`src/rtl/olivia_multicycle_ctrl.sv`:
```
// Olivia LEGv8 multi-cycle sequencer: FETCH/DECODE/EXEC/MEM/WB control,
// memory watchdog and retired-instruction counter.
//
// Ports:
//   clk, rst                 clock, synchronous active-high reset
//   opcode[10:0]             instruction[31:21] from the IR
//   zero_flag                ALU zero flag, used by CBZ in EXEC
//   imem_ready, dmem_ready   memory ready handshakes
//   imem_req, ir_write       fetch request / IR load
//   pc_write, pc_src         PC update strobe / target select
//   reg2loc, alu_src, alu_op datapath mux and ALU controls
//   dmem_read, dmem_write    data memory requests
//   mem2reg, reg_write       writeback select / register write
//   illegal                  one-cycle pulse on unsupported opcode
//   fault                    sticky watchdog expiry
//   retired[CNT_W-1:0]       completed-instruction count (wraps)
//   state[2:0]               current state, for debug
module olivia_multicycle_ctrl #(
   parameter int TIMEOUT_CYCLES = 255,
   parameter int CNT_W          = 32
) (
   input  logic             clk,
   input  logic             rst,
   input  logic [10:0]      opcode,
   input  logic             zero_flag,
   input  logic             imem_ready,
   input  logic             dmem_ready,
   output logic             imem_req,
   output logic             ir_write,
   output logic             pc_write,
   output logic             pc_src,
   output logic             reg2loc,
   output logic             alu_src,
   output logic [1:0]       alu_op,
   output logic             dmem_read,
   output logic             dmem_write,
   output logic             mem2reg,
   output logic             reg_write,
   output logic             illegal,
   output logic             fault,
   output logic [CNT_W-1:0] retired,
   output logic [2:0]       state
);

   typedef enum logic [2:0] {
      S_FETCH  = 3'd0,
      S_DECODE = 3'd1,
      S_EXEC   = 3'd2,
      S_MEM    = 3'd3,
      S_WB     = 3'd4,
      S_FAULT  = 3'd7
   } state_e;

   typedef enum logic [2:0] {
      C_NOP,
      C_R,
      C_LDUR,
      C_STUR,
      C_CBZ,
      C_B,
      C_ILL
   } cls_e;

   localparam logic [10:0] OP_ADD  = 11'b100_0101_1000;
   localparam logic [10:0] OP_SUB  = 11'b110_0101_1000;
   localparam logic [10:0] OP_AND  = 11'b100_0101_0000;
   localparam logic [10:0] OP_ORR  = 11'b101_0101_0000;
   localparam logic [10:0] OP_LDUR = 11'b111_1100_0010;
   localparam logic [10:0] OP_STUR = 11'b111_1100_0000;

   // Counter only needs to reach TIMEOUT_CYCLES-1.
   localparam int WC_W =
      (TIMEOUT_CYCLES > 1) ? $clog2(TIMEOUT_CYCLES) : 1;
   localparam logic [WC_W-1:0] WC_LAST =
      WC_W'(TIMEOUT_CYCLES - 1);

   state_e             state_q, state_d;
   cls_e               cls_q, cls_d, cls_dec;
   logic [WC_W-1:0]    wait_q, wait_d;
   logic [CNT_W-1:0]   retired_q, retired_d;
   logic               fault_q, fault_d;
   logic               retire;

   always_comb begin
      cls_dec = C_ILL;
      if (opcode == OP_ADD || opcode == OP_SUB ||
          opcode == OP_AND || opcode == OP_ORR) begin
         cls_dec = C_R;
      end else if (opcode == OP_LDUR) begin
         cls_dec = C_LDUR;
      end else if (opcode == OP_STUR) begin
         cls_dec = C_STUR;
      end else if (opcode[10:3] == 8'b1011_0100) begin
         cls_dec = C_CBZ;
      end else if (opcode[10:5] == 6'b00_0101) begin
         cls_dec = C_B;
      end
   end

   always_comb begin
      state_d    = state_q;
      cls_d      = cls_q;
      wait_d     = '0;
      fault_d    = fault_q;
      retire     = 1'b0;
      imem_req   = 1'b0;
      ir_write   = 1'b0;
      pc_write   = 1'b0;
      pc_src     = 1'b0;
      reg2loc    = 1'b0;
      alu_src    = 1'b0;
      alu_op     = 2'b00;
      dmem_read  = 1'b0;
      dmem_write = 1'b0;
      mem2reg    = 1'b0;
      reg_write  = 1'b0;
      illegal    = 1'b0;

      case (state_q)
         S_FETCH: begin
            imem_req = 1'b1;
            if (imem_ready) begin
               ir_write = 1'b1;
               state_d  = S_DECODE;
            end else if (wait_q == WC_LAST) begin
               state_d = S_FAULT;
               fault_d = 1'b1;
            end else begin
               wait_d = wait_q + WC_W'(1);
            end
         end
         S_DECODE: begin
            cls_d   = cls_dec;
            reg2loc = (cls_dec == C_STUR) ||
                      (cls_dec == C_CBZ);
            if (cls_dec == C_ILL) begin
               illegal  = 1'b1;
               pc_write = 1'b1;
               state_d  = S_FETCH;
            end else begin
               state_d = S_EXEC;
            end
         end
         S_EXEC: begin
            case (cls_q)
               C_R: begin
                  alu_op  = 2'b10;
                  state_d = S_WB;
               end
               C_LDUR, C_STUR: begin
                  alu_src = 1'b1;
                  // STUR keeps Rt selected: it is the store data.
                  reg2loc = (cls_q == C_STUR);
                  state_d = S_MEM;
               end
               C_CBZ: begin
                  alu_op   = 2'b01;
                  reg2loc  = 1'b1;
                  pc_write = 1'b1;
                  pc_src   = zero_flag;
                  retire   = 1'b1;
                  state_d  = S_FETCH;
               end
               C_B: begin
                  pc_write = 1'b1;
                  pc_src   = 1'b1;
                  retire   = 1'b1;
                  state_d  = S_FETCH;
               end
               default: state_d = S_FETCH;
            endcase
         end
         S_MEM: begin
            alu_src    = 1'b1;
            reg2loc    = (cls_q == C_STUR);
            dmem_read  = (cls_q == C_LDUR);
            dmem_write = (cls_q == C_STUR);
            if (dmem_ready) begin
               if (cls_q == C_LDUR) begin
                  state_d = S_WB;
               end else begin
                  pc_write = 1'b1;
                  retire   = 1'b1;
                  state_d  = S_FETCH;
               end
            end else if (wait_q == WC_LAST) begin
               state_d = S_FAULT;
               fault_d = 1'b1;
            end else begin
               wait_d = wait_q + WC_W'(1);
            end
         end
         S_WB: begin
            reg_write = 1'b1;
            mem2reg   = (cls_q == C_LDUR);
            pc_write  = 1'b1;
            retire    = 1'b1;
            state_d   = S_FETCH;
         end
         S_FAULT: state_d = S_FAULT;
         default: state_d = S_FETCH;
      endcase

      // Reset aborts the instruction: nothing may commit.
      if (rst) begin
         retire     = 1'b0;
         imem_req   = 1'b0;
         ir_write   = 1'b0;
         pc_write   = 1'b0;
         pc_src     = 1'b0;
         reg2loc    = 1'b0;
         alu_src    = 1'b0;
         alu_op     = 2'b00;
         dmem_read  = 1'b0;
         dmem_write = 1'b0;
         mem2reg    = 1'b0;
         reg_write  = 1'b0;
         illegal    = 1'b0;
      end

      retired_d = retire ? retired_q + CNT_W'(1) : retired_q;
   end

   always_ff @(posedge clk) begin
      if (rst) begin
         state_q   <= S_FETCH;
         cls_q     <= C_NOP;
         wait_q    <= '0;
         retired_q <= '0;
         fault_q   <= 1'b0;
      end else begin
         state_q   <= state_d;
         cls_q     <= cls_d;
         wait_q    <= wait_d;
         retired_q <= retired_d;
         fault_q   <= fault_d;
      end
   end

   assign fault   = fault_q;
   assign retired = retired_q;
   assign state   = state_q;

endmodule
```
`config.mk`:
```
export PLATFORM = asap7
export DESIGN_NAME = olivia_multicycle_ctrl
export DESIGN_NICKNAME = d
export VERILOG_FILES = /design/src/rtl/olivia_multicycle_ctrl.sv
export SDC_FILE = /design/constraint.sdc
export NUM_CORES = 1
export LEC_CHECK = 0
export ABC_CLOCK_PERIOD_IN_PS = 230
export BUFFER_PORTS_ARGS = -buffer_cell BUFx2_ASAP7_75t_R
export CORE_ASPECT_RATIO = 1.2
export CORE_MARGIN = 1
export CORE_UTILIZATION = 50
export CORNER = BC
export DETAILED_ROUTE_END_ITERATION = 8
export GPL_TIMING_DRIVEN = 0
export PLACE_DENSITY = 0.78
export RECOVER_POWER = 50
export SLEW_MARGIN = 40
export SYNTH_ARGS = -nofsm -noshare
export SYNTH_HDL_FRONTEND = slang
export SYNTH_SLANG_ARGS = --single-unit
```
`constraint.sdc`:
```
# times in ps, capacitances in fF
create_clock -name clk -period 230 [get_ports clk]
set_clock_uncertainty 5 [all_clocks]
set_input_delay 0 -clock clk [delete_from_list [all_inputs] [get_ports clk]]
set_output_delay 0 -clock clk [all_outputs]
set_load 5 [all_outputs]
```
==> tab_implementation.tex <==
\begin{tabular}{lr}
\hline
Metric & Value \\
\hline
\multicolumn{2}{l}{\textbf{Floorplanning}} \\
Vert. Die Dim & 11.8 microns \\
Number of I/O pins & 65 \\
Core Region & 76.5 sq um \\
Die Footprint & 119 sq um \\
Horizontal extent of the die & 10.1 microns \\
Effective utilization at floorplan & 0.520 \\
Standard-cell rows & 35 \\
\multicolumn{2}{l}{\textbf{Timing}} \\
Normalized max-slew margin & 0.852 \\
Hold violation total from the final report & 0 \\
Period utilization & 0.994 \\
Maximum clock frequency & 4370 MHz \\
Number of max-slew violations in the final report & 0 \\
Minimum hold slack & 3.17 ps \\
Total negative slack for setup checks & 0 ps \\
Total setup violations reported at the end of the flow & 0 \\
Actual transition at the worst max-transition pin & 47.2 ps \\
Fin crit period & 229 ps \\
Unrepaired setup endpoints after global routing & true \\
\multicolumn{2}{l}{\textbf{Detailed routing}} \\
Via count of the routed design & 3171 \\
Post-Route WL & 805 microns \\
Count of routing violations after the opening detailed-route iteration & 51 \\
Final routed DRC violation total & 0 \\
Antenna violation net count after detailed routing & 0 \\
First-pass iteration count of the detailed router & 3 \\
Wire length per cell after detailed routing & 1.59 microns \\
Number of vias per cell after detailed routing & 6.28 \\
\multicolumn{2}{l}{\textbf{GRT}} \\
First-pass GRT wire length & 1.31 mm \\
GRT overflow & 0 \\
Number of global-route vias before repair & 3098 \\
Maximum number of pins on one net before global-route repair & 16 \\
Total Routing Usage GR & 0.0836 \\
\multicolumn{2}{l}{\textbf{Worst setup path}} \\
CP Data Arrival Time & 258 ps \\
Critical Setup Path Class & reg2reg \\
Required time of the critical path & 259 ps \\
Element type at the critical path end & flop \\
Maximum fanout along the worst path & 8 \\
Type of element launching the critical path & flop \\
\multicolumn{2}{l}{\textbf{Logic synthesis}} \\
Netlist area before placement & 39.8 sq um \\
FFs w/ async S/R, synth & 0 \\
Post-synth cell types & 28 \\
Post-synth top flop & DFFHQNx1 \\
Sequential element share of the synthesized area & 0.344 \\
Register bit total from synthesis & 47 \\
Number of nets in the synthesized netlist & 352 \\
Synthesized area per cell & 0.119 sq um \\
Syn Inst Count & 336 \\
Synthesis Warnings & 1 \\
\multicolumn{2}{l}{\textbf{Min path}} \\
Path category of the worst min-delay check & in2reg \\
\multicolumn{2}{l}{\textbf{Placement}} \\
Estimated wirelength of the detail-placed design & 599 microns \\
RePlAce Congestion & 0.543 \\
Port Buffers & 64 \\
\multicolumn{2}{l}{\textbf{Power and ir drop}} \\
Peak VDD IR & 3.06 mV \\
Switching pwr & 0.138 mW \\
Internal power & 0.378 mW \\
Power density over the cells & 10400 nW/um\^{}2 \\
Sequential group share of total power & 0.604 \\
LEAKAGE & 34.5 nW \\
Clock power share & 0.300 \\
Combinational Power Share & 0.096 \\
Fraction of power spent switching nets & 0.267 \\
\multicolumn{2}{l}{\textbf{Layout}} \\
Total Nets Final & 450 \\
Commonest non-fill, non-tap cell in the layout & BUFx2 \\
Most frequent cells in the layout & 84 x BUFx2, 50 x INVx1, 46 x DFFHQNx1 \\
Share of cells above drive strength 1 & 0.428 \\
Filler cell count in the final layout & 462 \\
Number of antenna repair diodes & 0 \\
Layout overhead on the synthesized area & 25.0\% \\
\multicolumn{2}{l}{\textbf{Outcome}} \\
Outcome & finished clean \\
\multicolumn{2}{l}{\textbf{CTS}} \\
H-tree lvl count & 2 \\
CTS clk-pin slew, worst paths & 33 ps \\
CTS max path bufs & 2 \\
CTS tree & done \\
Sinks on Clock Net & 47 \\
Number of buffers created by CTS & 5 \\
Clock network latency to the later pin of the worst-skew pair & 42 ps \\
Clock Root Buffer & BUFx2 \\
\multicolumn{2}{l}{\textbf{Job}} \\
Count of maximum capacitance violations & 0 \\
\hline
\end{tabular}
[critical path, cell delays in order, from the launching register on]
cell and delay [ps]:
DFFHQNx1 40, BUFx2 24, NAND2x1 19, OR2x2 23, OA211x2 34, OR5x1 38, XNOR2x2 23, AND2x2 14
[cell type report]
type                       instances  area [sq um]  share of cell area
multi-input combinational        225          22.8               0.459
sequential                        47          13.7               0.276
timing repair buffer              91          6.97               0.140
inverter                          52          2.36              0.0475
tap                               70          2.04              0.0410
buffer                            12          1.18              0.0237
clock buffer                       6         0.481             0.00967
clock inverter                     2         0.190             0.00381
[per-layer routing]
| metal | up-vias | wire length, microns | track usage |
|---|---|---|---|
| M1 | 1323 | - | - |
| M5 | 0 | 28 | 0.0288 |
| M2 | 1659 | 288 | 0.169 |
| M3 | 160 | 402 | 0.172 |
| M7 | - | 0 | 0 |
| M4 | 29 | 86 | 0.0376 |
| M6 | 0 | 0 | 0 |
[power groups by stage]
stage	logic [mW]	clock network, mW	registers [mW]
floorplan	0.0326	0	0.323
global placement	0.0457	0	0.324
detailed placement	0.0460	0	0.324
CTS	0.0492	0.157	0.312
global route	0.0518	0.166	0.312
finish	0.0497	0.155	0.312
[cells by family (layout without fill, tap and decap cells)]
family	count (synthesis)	after routing	synth area share
AOI/OAI and AO/OA	63	64	0.179
xor gates and xnor gates	13	13	0.0524
buffers and inverters	65	163	0.0890
DFF	47	47	0.344
and+or+nand+nor	148	148	0.335
[per-stage QoR]
| step | power (mW) | instance area [sq um] | setup slack, ps | utilization | cells |
|---|---|---|---|---|---|
| floorplan | 0.356 | 39.8 | -1.14 | - | 336 |
| global placement | 0.369 | 46.6 | -13.0 | 0.608 | 470 |
| detailed placement | 0.370 | 46.6 | -13.6 | 0.608 | 470 |
| CTS | 0.518 | 48.9 | 0.228 | 0.639 | 498 |
| global route | 0.530 | 49.8 | -4.39 | 0.650 | 505 |
| finish | 0.516 | 49.8 | 1.27 | 0.650 | 505 |
[flip-flops by register name, indices dropped and copies added (netlist names)]
name / flops
state: 3
retired: 32
fault: 1
cls_q: 3
wait_q: 8
[what timing repair did]
action / CTS / global route
endpoints found under the setup margin: 8 / 9
pin swaps: 3 / 4
hold endpoints to repair: 11 / 0
gates resized for setup: 6 / 8
setup buffers: 14 / 6
cloned: 1 / 1
hold buffers: 6 / 0
[cell usage after synthesis, types with 2 or more instances]
master    number  area (sq um)
AND2x2        26          2.27
AND3x1        22          1.92
AND4x1         3         0.306
AO21x1        21          1.84
AOI211x1       5         0.875
AOI21x1        7         0.816
BUFx2          9         0.656
BUFx6f         3         0.437
DFFHQNx1      47          13.7
INVx1         50          2.19
NAND2x1       16          1.40
NOR2x1        15          1.31
OA211x2        7         0.816
OA21x2         3         0.306
OAI21x1       15          1.75
OAI22x1        2         0.292
OR2x2         15          1.31
OR3x1         30          2.62
OR4x1         18          1.84
OR5x1          3         0.350
XNOR2x2       11          1.76
XOR2x2         2         0.321
[path summary, 6_finish.rpt]
kind                   start  cells after the start    endpoint  slack (ps)
setup / recovery    state[1]                      7  retired[9]           1
setup reg to reg    state[1]                      7  retired[9]           1
hold / removal    imem_ready                      6       fault           3
hold reg to reg        fault                      1       fault          33
Power figures use the tool's default switching activity.
